===== config.mk =====
export PLATFORM = ihp-sg13g2
export DESIGN_NAME = lift_motion_ctrl
export DESIGN_NICKNAME = d
export VERILOG_FILES = /design/src/rtl/lift_motion_ctrl.sv
export SDC_FILE = /design/constraint.sdc
export NUM_CORES = 1
export LEC_CHECK = 0
export BUFFER_PORTS_ARGS = -buffer_cell sg13g2_buf_2
export CAP_MARGIN = 0
export CORE_UTILIZATION = 52
export CTS_CLUSTER_DIAMETER = 30
export DETAILED_ROUTE_END_ITERATION = 16
export PLACE_DENSITY = 0.74
export SKIP_LAST_GASP = 1
export SLEW_MARGIN = 20
export SYNTH_ARGS = -nofsm -noshare
export SYNTH_HDL_FRONTEND = slang
export SYNTH_SLANG_ARGS = --single-unit

===== constraint.sdc =====
create_clock -name clk_100MHz -period 1 [get_ports clk_100MHz]
set_input_delay 0.15 -clock clk_100MHz [delete_from_list [all_inputs] [get_ports clk_100MHz]]
set_output_delay 0.15 -clock clk_100MHz [all_outputs]
set_load 0.005 [all_outputs]

===== src/rtl/lift_motion_ctrl.sv =====
// Lift car motion/door sequencer: steps the car one floor per MOVE_TICKS timebase
// ticks toward a single accepted target, then holds the door open for DOOR_TICKS.
module lift_motion_ctrl #(
    parameter int FLOORS     = 8,
    parameter int FLOOR_W    = 3,
    parameter int MOVE_TICKS = 10,
    parameter int DOOR_TICKS = 15
) (
    input  logic               clk_100MHz,
    input  logic               rst,
    input  logic               clk_200ms,
    input  logic               req_valid,
    input  logic [FLOOR_W-1:0] req_floor,
    output logic               req_ready,
    output logic               req_err,
    input  logic               door_hold,
    output logic [FLOOR_W-1:0] cur_floor,
    output logic [1:0]         dir,
    output logic               door_open,
    output logic               arrived
);

    localparam int MAX_TICKS = (MOVE_TICKS > DOOR_TICKS) ? MOVE_TICKS : DOOR_TICKS;
    localparam int CNT_W     = $clog2(MAX_TICKS + 1);

    localparam logic [CNT_W-1:0]   MOVE_LAST = CNT_W'(MOVE_TICKS - 1);
    localparam logic [CNT_W-1:0]   DOOR_LAST = CNT_W'(DOOR_TICKS - 1);
    localparam logic [FLOOR_W:0]   FLOOR_LIM = (FLOOR_W + 1)'(FLOORS);
    localparam logic [FLOOR_W-1:0] FLOOR_TOP = FLOOR_W'(FLOORS - 1);

    localparam logic [1:0] DIR_STOP = 2'b00;
    localparam logic [1:0] DIR_UP   = 2'b01;
    localparam logic [1:0] DIR_DOWN = 2'b10;

    typedef enum logic [1:0] {
        ST_IDLE,
        ST_MOVE_UP,
        ST_MOVE_DOWN,
        ST_DOOR_OPEN
    } state_t;

    // Timebase synchroniser and edge detector
    logic       sync1_q, sync1_d;
    logic       sync2_q, sync2_d;
    logic       edge_q, edge_d;
    logic [1:0] settle_q, settle_d;
    logic       armed_q, armed_d;
    logic       tick;

    // Sequencer state and registered outputs
    state_t             state_q, state_d;
    logic [CNT_W-1:0]   cnt_q, cnt_d;
    logic [FLOOR_W-1:0] target_q, target_d;
    logic [FLOOR_W-1:0] cur_floor_q, cur_floor_d;
    logic [1:0]         dir_q, dir_d;
    logic               door_open_q, door_open_d;
    logic               arrived_q, arrived_d;
    logic               req_err_q, req_err_d;
    logic               req_ready_q, req_ready_d;

    logic               req_fire;
    logic [FLOOR_W-1:0] floor_up;
    logic [FLOOR_W-1:0] floor_down;

    // A tick is only trusted once the synchroniser holds real samples and the
    // input has been seen low, so a level already high at reset release is ignored.
    always_comb begin
        sync1_d  = clk_200ms;
        sync2_d  = sync1_q;
        edge_d   = sync2_q;
        settle_d = (settle_q == 2'd2) ? settle_q : settle_q + 2'd1;
        armed_d  = armed_q | ((settle_q == 2'd2) & ~sync2_q);
        tick     = sync2_q & ~edge_q & armed_q;
    end

    assign req_fire   = req_valid & req_ready_q;
    assign floor_up   = (cur_floor_q == FLOOR_TOP) ? cur_floor_q : cur_floor_q + 1'b1;
    assign floor_down = (cur_floor_q == '0) ? cur_floor_q : cur_floor_q - 1'b1;

    always_comb begin
        // NOTE: every variable gets a default here so no path can infer a latch.
        state_d     = state_q;
        cnt_d       = cnt_q;
        target_d    = target_q;
        cur_floor_d = cur_floor_q;
        arrived_d   = 1'b0;
        req_err_d   = 1'b0;

        case (state_q)
            ST_IDLE: begin
                if (req_fire) begin
                    cnt_d = '0;
                    if ({1'b0, req_floor} >= FLOOR_LIM) begin
                        req_err_d = 1'b1;
                    end else if (req_floor == cur_floor_q) begin
                        state_d   = ST_DOOR_OPEN;
                        arrived_d = 1'b1;
                    end else if (req_floor > cur_floor_q) begin
                        target_d = req_floor;
                        state_d  = ST_MOVE_UP;
                    end else begin
                        target_d = req_floor;
                        state_d  = ST_MOVE_DOWN;
                    end
                end
            end

            ST_MOVE_UP: begin
                if (tick) begin
                    if (cnt_q == MOVE_LAST) begin
                        cnt_d       = '0;
                        cur_floor_d = floor_up;
                        if (floor_up == target_q) begin
                            state_d   = ST_DOOR_OPEN;
                            arrived_d = 1'b1;
                        end
                    end else begin
                        cnt_d = cnt_q + 1'b1;
                    end
                end
            end

            ST_MOVE_DOWN: begin
                if (tick) begin
                    if (cnt_q == MOVE_LAST) begin
                        cnt_d       = '0;
                        cur_floor_d = floor_down;
                        if (floor_down == target_q) begin
                            state_d   = ST_DOOR_OPEN;
                            arrived_d = 1'b1;
                        end
                    end else begin
                        cnt_d = cnt_q + 1'b1;
                    end
                end
            end

            ST_DOOR_OPEN: begin
                // Holding the door beats a same-cycle tick, so it can never close while held.
                if (door_hold) begin
                    cnt_d = '0;
                end else if (tick) begin
                    if (cnt_q == DOOR_LAST) begin
                        cnt_d   = '0;
                        state_d = ST_IDLE;
                    end else begin
                        cnt_d = cnt_q + 1'b1;
                    end
                end
            end

            default: begin
                state_d = ST_IDLE;
                cnt_d   = '0;
            end
        endcase

        // Status outputs are decoded from the next state so they register with it.
        req_ready_d = (state_d == ST_IDLE);
        door_open_d = (state_d == ST_DOOR_OPEN);
        case (state_d)
            ST_MOVE_UP:   dir_d = DIR_UP;
            ST_MOVE_DOWN: dir_d = DIR_DOWN;
            default:      dir_d = DIR_STOP;
        endcase
    end

    // NOTE: sequential state uses non-blocking assignments so all flops update together.
    always_ff @(posedge clk_100MHz or posedge rst) begin
        if (rst) begin
            sync1_q     <= 1'b0;
            sync2_q     <= 1'b0;
            edge_q      <= 1'b0;
            settle_q    <= 2'd0;
            armed_q     <= 1'b0;
            state_q     <= ST_IDLE;
            cnt_q       <= '0;
            target_q    <= '0;
            cur_floor_q <= '0;
            dir_q       <= DIR_STOP;
            door_open_q <= 1'b0;
            arrived_q   <= 1'b0;
            req_err_q   <= 1'b0;
            req_ready_q <= 1'b1;
        end else begin
            sync1_q     <= sync1_d;
            sync2_q     <= sync2_d;
            edge_q      <= edge_d;
            settle_q    <= settle_d;
            armed_q     <= armed_d;
            state_q     <= state_d;
            cnt_q       <= cnt_d;
            target_q    <= target_d;
            cur_floor_q <= cur_floor_d;
            dir_q       <= dir_d;
            door_open_q <= door_open_d;
            arrived_q   <= arrived_d;
            req_err_q   <= req_err_d;
            req_ready_q <= req_ready_d;
        end
    end

    assign req_ready = req_ready_q;
    assign req_err   = req_err_q;
    assign cur_floor = cur_floor_q;
    assign dir       = dir_q;
    assign door_open = door_open_q;
    assign arrived   = arrived_q;

endmodule


==> reports/qor.yml, run 1 <==
ys_seq_area_frac: 0.454
rows: 17
antenna_found_initial: 0
taps: 0
ctsHoldBuffers: 0
cts_root_buf: "buf_2"
area_delta_synth_final_pct: 30.1
p_per_area_nw_per_um2: 972
yosysWarnings: 1
die_area_um2: 10800
hold_class: "input port to register"
postRouteAntennaNets: 0
yosys-top-cells-area: "dfrbpq_1, o21ai_1, nand3b_1"
cts_buffers: 5
crit_path_start_kind: "register"
grt_max_degree: 9
drc_errors: 0
setup_viol: 17
place_hpwl_um: 3850
synth_top_area_cell: "dfrbpq_1"
dr_wl_metal4_um: 371
ios: 17
relSlewSlack: 0.897
netlist_area_um2: 2480
rsz0062_at_grt: "true"
wire_per_inst_um: 21.1
path_clk_slew_ns: 0.08
grt_pass1_wl_um: 8130
grt_pass1_vias: 1345
drive_gt1_frac: 0.213
p_leak_nw: 94.0
antenna_cells: 0
wl_metal2_um: 2680
routed-wl-metal3_um: 1980
ir_worst_vdd_mv: 11.9
initial_utilization: 0.563
die-width_um: 104
grt-ovfl-total: 0
ys_seq_elements: 23
clock_tree.buffer_depth: 2
post-route-min-period_ns: 1.30
final.setup.worst_slack_ns: -0.297
drv_slew: 0
io_buffers: 15
path_max_fanout: 4
cp-end-kind: "register"
tightest_slew_ns: 0.259
critical_path_arrival_ns: 1.38
whs_ns: 0.0349
avgSynthCellArea_um2: 15.3
h-tree-depth: 2
cts_sinks: 23
max_freq_mhz: 771
drv_fanout: 0
fin_skew_ns: 0.0203
cts_tree: "done"
fin_crit_sh: 1.30
yosysTopAreaCellShare: 0.454
ys_types: 30
synth_nets: 170
violations: "negative setup slack"
clk_latency_ns: 0.21
worstSetupPathType: "register to register"
drt-initial-drc-count: 128
wl_um: 5070
fin_nets: 249
cp.required_ns: 1.08
finalHoldViolations: 0
grtUsageTotal: 0.0663
place.gp.congestion: 0.454
drt-vias-per-instance: 5.95
die_height_um: 104
core_um2: 4410
status: "finished with violations"
num_vias: 1427
final_core_util: 0.733
syn_inst: 162
firstDrtPassIters: 4
cap_viol_max_count: 0
power_mw: 3.14
==> kinds of logic (layout without fill, tap and decap cells) <==
| family | after synthesis | count (layout) | share of synthesized area |
|---|---|---|---|
| other | 1 | 1 | 0.00292 |
| AOI/OAI and AO/OA | 34 | 34 | 0.141 |
| muxes | 4 | 4 | 0.0292 |
| xor gates and xnor gates | 4 | 4 | 0.0234 |
| DFF | 23 | 23 | 0.454 |
| buffers and inverters | 20 | 98 | 0.0511 |
| and+or+nand+nor | 76 | 76 | 0.299 |
==> worst max-delay path: stages, from the launching register on <==
cell and delay (ns):
dfrbpq_2 0.21, nand3b_1 0.09, buf_4 0.10, nor4_2 0.12
nand3b_1 0.16, a221oi_1 0.29, buf_2 0.15, nor2_2 0.04
==> report_power, final <==
group / switching (mW) / internal (mW)
logic: 0.557 / 0.600
clock network: 0.191 / 0.103
registers: 0.151 / 1.54
total: 0.899 / 2.24
==> state kept, by name, summed over array words and instances, names as in the netlist <==
register   count
cur_floor      3
armed_q        1
target_q       3
cnt_q          4
edge_d         1
arrived        1
door_open      1
edge_q         1
req_ready      1
settle_q       2
dir            2
sync1_q        1
state_q        2
==> cells in the mapped netlist <==
cell type,n
mux2_1,4
nor2b_1,10
nor3_1,4
nand3_1,9
or2_2,1
or4_1,1
a22oi_1,2
a221oi_1,5
nand2b_1,12
nor4_1,2
tielo,1
a21oi_1,10
buf_2,2
nor2_1,10
nor4_2,1
and3_1,2
dfrbpq_1,23
inv_1,12
nand3b_1,9
o21ai_1,14
xnor2_1,2
or2_1,1
buf_1,6
nand2_1,6
xor2_1,2
or3_1,2
and2_1,4
and4_1,1
a21o_1,3
or3_2,1
==> cells in the final DEF (no fill, tap or decap), drive strengths merged, types with 3 or more instances in the layout <==
cell type,synthesis,layout
nand2,6,6
nand3,9,9
buf,8,85
inv,12,13
nor2,10,10
nor4,3,3
nand2b,12,12
and2,4,4
a21o,3,3
a221oi,5,5
a21oi,10,10
o21ai,14,14
nor3,4,4
dfrbpq,23,23
nor2b,10,10
mux2,4,4
nand3b,9,9
or3,3,3
==> stage by stage <==
step	instances	setup TNS (ns)	setup WS (ns)	instance area, um2
floorplan	162	-0.242	-0.0959	2520
global placement	223	-0.899	-0.130	3010
detailed placement	223	-2.00	-0.233	3010
CTS	236	-1.52	-0.226	3160
global route	240	-3.58	-0.413	3230
finish	240	-2.15	-0.297	3230
==> routing by layer <==
metal   share of wire  vias to the layer above  global-route usage
Metal5         0.0077                        -                   0
Metal2           0.53                      629               0.182
Metal1              -                      733                   -
Metal4          0.073                        6                   0
Metal3           0.39                       59              0.0949
==> final timing paths <==
| kind | from | endpoint | slack [ns] | cells past startpoint |
|---|---|---|---|---|
| setup / recovery | armed_q$_DFF_PP0_ | door_open$_DFF_PP0_ | -0.30 | 7 |
| hold / removal | clk_200ms | sync1_q$_DFF_PP0_ | 0.03 | 1 |
| setup reg to reg | armed_q$_DFF_PP0_ | door_open$_DFF_PP0_ | -0.30 | 7 |
| hold reg to reg | sync1_q$_DFF_PP0_ | edge_d$_DFF_PP0_ | 0.20 | 0 |
| max in group asynchronous | rst | door_open$_DFF_PP0_ | 0.52 | 3 |
| min in group asynchronous | rst | armed_q$_DFF_PP0_ | 0.26 | 2 |
==> area by class of cell <==
class / count / area [um2]
multi-input combinational: 118 / 1290
inverter: 12 / 65.3
sequential: 23 / 1130
tie: 1 / 7.26
clock buffer: 5 / 45.4
timing repair buffer: 80 / 686
clock inverter: 1 / 5.44
fill: 202 / 1180
==> what timing repair did <==
action | in CTS | in global routing
resized for setup | 10 | 8
setup endpoints to repair | 17 | 17
pin swaps | 11 | 7
cloned | 0 | 0
setup buffers | 11 | 4
Power figures use the tool's default switching activity.
==> inputs of run 2 (changes only) <==
--- a/config.mk
+++ b/config.mk
@@ -5,12 +5,12 @@
 export SDC_FILE = /design/constraint.sdc
 export NUM_CORES = 1
 export LEC_CHECK = 0
-export BUFFER_PORTS_ARGS = -buffer_cell sg13g2_buf_2
 export CAP_MARGIN = 0
-export CORE_UTILIZATION = 52
+export CORE_UTILIZATION = 45
 export CTS_CLUSTER_DIAMETER = 30
 export DETAILED_ROUTE_END_ITERATION = 16
-export PLACE_DENSITY = 0.74
+export DONT_BUFFER_PORTS = 1
+export PLACE_DENSITY = 0.61
 export SKIP_LAST_GASP = 1
 export SLEW_MARGIN = 20
 export SYNTH_ARGS = -nofsm -noshare
==> reports/qor.yml, run 2 (synthesis results as in run 1) <==
die-width_um: 109
sw_frac_of_total: 0.272
path_max_fanout: 4
finalHoldViolations: 0
io_buffers: 0
final_cell_mix: "buf_1, dfrbpq_1, o21ai_1"
num_vias: 1323
power.share.clock: 0.117
fill_cells: 294
die_height_um: 109
cts_tree: "done"
seq_area_um2: 1130
drive_gt1_frac: 0.163
rr_endpoint: "door_open$_DFF_PP0_"
fin_skew_ns: 0.00707
max_freq_mhz: 796
place_hpwl_um: 3420
antenna_found_initial: 0
ff2ff_setup_slack_ns: -0.26
grtUsageTotal: 0.0529
r2r_cells: 8
drv_slew: 0
hold_end: "target_q[0]$_DFFE_PP0P_"
wl_um: 4500
cap_viol_max_count: 0
cts_sinks: 23
grt_pass1_vias: 1272
final.setup.worst_slack_ns: -0.256
grt_pass1_wl_um: 7260
violations: "negative setup slack"
relSlewSlack: 0.914
cts_buffers: 5
min_from: "req_floor[0]"
crit_buf_inv: 3
status: "finished with violations"
grt-ovfl-total: 0
rows: 19
area_delta_synth_final_pct: 28.0
wire_per_inst_um: 19.3
cp_top_family: "simple AND/OR/NAND/NOR gates"
drc_errors: 0
layout.cells.non_filler: 233
whs_path_depth: 1
core_um2: 5310
rsz0062_at_grt: "true"
cts_root_buf: "buf_4"
die_area_um2: 11900
worstReg2RegStart: "edge_q$_DFF_PP0_"
cp_slowest_stage_delay_ns: 0.19
drt-vias-per-instance: 5.68
hold_class: "input port to register"
final_common_cell: "buf_1"
cp-end-kind: "register"
multi_input_area_um2: 1300
post-route-min-period_ns: 1.26
fin_crit_sh: 1.26
initial_utilization: 0.468
fin_nets: 242
critPathSlowestCell: "a221oi_1"
ir_worst_vdd_mv: 7.50
place.gp.congestion: 0.474
antenna_cells: 0
critical_path_arrival_ns: 1.34
cp.required_ns: 1.09
taps: 0
combPwrFrac: 0.357
drt-initial-drc-count: 102
p_per_area_nw_per_um2: 1020
path_clk_slew_ns: 0.05
firstDrtPassIters: 4
dp_cells: 212
setup_viol: 14
internal-power_mw: 2.35
h-tree-depth: 2
crit_path_start_kind: "register"
clk_latency_ns: 0.19
worstSetupPathType: "register to register"
drv_fanout: 0
final_core_util: 0.599
crit_path_cell_trace: "nand3b_1 -> buf_1 -> nor4_2 -> nand3b_1 -> a221oi_1 -> buf_2 -> buf_1 -> nor2_2"
p_leak_nw: 149
seqPwrFrac: 0.527
grt_max_degree: 9
largest_register_ffs: 4
p_switching_uw: 881
tightest_slew_ns: 0.215
clock_tree.buffer_depth: 2
regMostFlops: "cnt_q"
ios: 17
postRouteAntennaNets: 0
run 2: changes by cell type in the layout (fill, tap and decap cells not counted), moves of 2 or more:
cell / delta
buf_1: +7
nand2b_2: +2
buf_2: -18
nor2b_2: -2
nand2b_1: -2
nor2b_1: +2
buf_4: +4
run 2: worst max-delay path by stage:
| stage | from | to | slack (ns) | cells after the start |
|---|---|---|---|---|
| floorplan | edge_d$_DFF_PP0_ | dir[1]$_DFF_PP0_ | -0.1 | 5 |
| global placement | armed_q$_DFF_PP0_ | state_q[1]$_DFF_PP0_ | -0.13 | 6 |
| detailed placement | armed_q$_DFF_PP0_ | door_open$_DFF_PP0_ | -0.20 | 6 |
| CTS | edge_q$_DFF_PP0_ | dir[0]$_DFF_PP0_ | -0.15 | 7 |
| global route | edge_d$_DFF_PP0_ | door_open$_DFF_PP0_ | -0.34 | 8 |
| finish | edge_q$_DFF_PP0_ | door_open$_DFF_PP0_ | -0.26 | 8 |
run 2: worst reg2reg max path: stages, from the launching register on:
cell,delay (ns)
dfrbpq_1,0.17
nand3b_1,0.13
buf_1,0.11
nor4_2,0.14
nand3b_1,0.18
a221oi_1,0.19
buf_2,0.13
buf_1,0.08
nor2_2,0.03
run 2: power groups by stage:
| stage | combinational, mW | clock (mW) | sequential [mW] |
|---|---|---|---|
| 6_report | 1.15 | 0.378 | 1.70 |
| 5_1_grt | 1.27 | 0.425 | 1.74 |
| 4_1_cts | 1.09 | 0.390 | 1.71 |
| 3_5_place_dp | 1.02 | 0 | 1.71 |
| 3_3_place_gp | 1.00 | 0 | 1.71 |
| 2_1_floorplan | 0.636 | 0 | 1.69 |
run 2: metrics by stage:
step                      worst slack [ns]  setup TNS (ns)  hold slack, ns  area, um2  total power [mW]
after global placement              -0.133          -0.981           0.183       2890              2.71
after global routing                -0.339           -3.03          0.0758       3180              3.43
final                               -0.256           -1.79          0.0873       3180              3.23
after floorplan                    -0.0959          -0.242           0.182       2520              2.33
after CTS                           -0.151           -1.00          0.0796       3100              3.19
after detailed placement            -0.199           -1.50           0.182       2890              2.73
run 2: layout make-up:
| cell class | instances | share of cell area |
|---|---|---|
| multi-input combinational | 118 | 0.408 |
| inverter | 12 | 0.0205 |
| sequential | 23 | 0.357 |
| clock inverter | 1 | 0.00171 |
| tie | 1 | 0.00228 |
| timing repair buffer | 73 | 0.188 |
| clock buffer | 5 | 0.0228 |
run 2: repair_timing:
item / CTS / global route
endpoints found under the setup margin: 17 / 17
hold endpoints to repair: 1 / 0
hold buffers: 1 / 0
setup buffers: 8 / 8
gates resized for setup: 12 / 8
pin swaps: 9 / 10
run 2: metal layers:
| layer | share of wire | routed length (um) | vias up | GRT usage |
|---|---|---|---|---|
| Metal2 | 0.55 | 2460 | 580 | 0.134 |
| Metal1 | - | - | 721 | - |
| Metal4 | 0.027 | 120 | 0 | 0 |
| Metal5 | 0 | 0 | - | 0 |
| Metal3 | 0.43 | 1920 | 22 | 0.0844 |
==> inputs of run 3 (changes only) <==
--- a/config.mk
+++ b/config.mk
@@ -11,6 +11,7 @@
 export DETAILED_ROUTE_END_ITERATION = 16
 export DONT_BUFFER_PORTS = 1
 export PLACE_DENSITY = 0.61
+export SETUP_SLACK_MARGIN = 0.15
 export SKIP_LAST_GASP = 1
 export SLEW_MARGIN = 20
 export SYNTH_ARGS = -nofsm -noshare
==> reports/qor.yml, run 3 (synthesis results as in run 1) <==
worstReg2RegStart: "edge_q$_DFF_PP0_"
wire_per_inst_um: 21.0
cts_tree: "done"
grt_max_degree: 9
area_delta_synth_final_pct: 26.2
worstSetupPathType: "register to register"
post-route-min-period_ns: 1.15
relSlewSlack: 0.915
drv_fanout: 0
violations: "negative setup slack"
dp_cells: 210
antenna_cells: 0
final_core_util: 0.590
seqPwrFrac: 0.531
die_area_um2: 11900
path_clk_slew_ns: 0.05
tightest_slew_ns: 0.212
postRouteAntennaNets: 0
clk_latency_ns: 0.19
fin_skew_ns: 0.00520
status: "finished with violations"
drive_gt1_frac: 0.155
num_vias: 1304
drv_slew: 0
finalHoldViolations: 0
fin_nets: 233
sw_frac_of_total: 0.273
layout.cells.non_filler: 226
cp.required_ns: 1.08
wl_um: 4740
drt-vias-per-instance: 5.77
min_from: "req_floor[1]"
core_um2: 5310
seq_area_um2: 1130
place.gp.congestion: 0.465
setup_viol: 14
grt-ovfl-total: 0
die-width_um: 109
drt-initial-drc-count: 93
crit_path_start_kind: "register"
h-tree-depth: 2
p_per_area_nw_per_um2: 1020
io_buffers: 0
drc_errors: 0
antenna_found_initial: 0
initial_utilization: 0.468
regMostFlops: "cnt_q"
ios: 17
cts_root_buf: "buf_4"
cp-end-kind: "register"
cap_viol_max_count: 0
path_max_fanout: 4
max_freq_mhz: 867
rsz0062_at_grt: "true"
crit_start: "edge_q$_DFF_PP0_"
place_hpwl_um: 3680
grtUsageTotal: 0.0583
hold_class: "input port to register"
final_common_cell: "buf_1"
combPwrFrac: 0.343
internal-power_mw: 2.33
cts_sinks: 23
power.share.clock: 0.125
setup_tns_ns: -1.23
largest_register_ffs: 4
clock_tree.buffer_depth: 2
die_height_um: 109
ir_worst_vdd_mv: 10.6
multi_input_area_um2: 1290
final.setup.worst_slack_ns: -0.153
fin_crit_sh: 1.15
grt_pass1_wl_um: 7840
taps: 0
final_cell_mix: "buf_1, dfrbpq_1, o21ai_1"
cts_buffers: 5
rows: 19
critical_path_arrival_ns: 1.23
grt_pass1_vias: 1340
p_leak_nw: 151
fill_cells: 294
firstDrtPassIters: 4
p_switching_uw: 877
run 3: layout make-up:
cell class	instances	area share
multi-input combinational	118	0.411
sequential	23	0.361
inverter	12	0.0208
timing repair buffer	64	0.175
clock buffer	7	0.0278
tie	1	0.00232
clock inverter	1	0.00174
run 3: repair_timing:
item                                   in CTS  in global routing
hold buffers                                1                  0
endpoints found under the hold margin       1                  0
resized for setup                           9                  1
setup buffers                               6                  1
setup endpoints to repair                  17                 17
pin swaps                                   5                  3
run 3: routing by layer:
layer	wire (um)	vias up	global-route usage
Metal5	0	-	0
Metal3	1950	43	0.0859
Metal4	174	0	0.000404
Metal1	-	705	-
Metal2	2610	556	0.157
run 3: final timing paths:
check                                                to  slack (ns)  depth (start not counted)
min in group asynchronous              edge_q$_DFF_PP0_        0.23                          1
worst min-delay path            target_q[1]$_DFFE_PP0P_        0.08                          1
worst min register to register         edge_d$_DFF_PP0_        0.20                          0
max in group asynchronous          cnt_q[1]$_DFFE_PP0P_        0.56                          2
worst max register to register      door_open$_DFF_PP0_       -0.15                          7
worst max-delay path                door_open$_DFF_PP0_       -0.15                          7
run 3: power groups by stage:
stage / Clock (mW) / Combinational [mW] / Sequential (mW)
2_1_floorplan: 0 / 0.697 / 1.70
3_3_place_gp: 0 / 0.988 / 1.72
3_5_place_dp: 0 / 1.02 / 1.72
4_1_cts: 0.417 / 1.08 / 1.71
5_1_grt: 0.453 / 1.22 / 1.74
6_report: 0.402 / 1.10 / 1.71
run 3: worst max-delay path, cell delays in order (launching register included):
cell and delay (ns):
dfrbpq_1 0.18, nand3b_1 0.10, buf_4 0.10, nor4_2 0.13
nand3b_1 0.14, a221oi_1 0.22, buf_1 0.13, nor2_1 0.04
run 3: per-stage QoR:
step	power (mW)	setup WS [ns]	hold WS (ns)	area, um2
2_1_floorplan	2.40	-0.0936	0.182	2580
3_3_place_gp	2.71	-0.144	0.183	2920
3_5_place_dp	2.75	-0.218	0.183	2920
4_1_cts	3.21	-0.171	0.0784	3120
5_1_grt	3.41	-0.256	0.0673	3130
6_report	3.21	-0.153	0.0846	3130
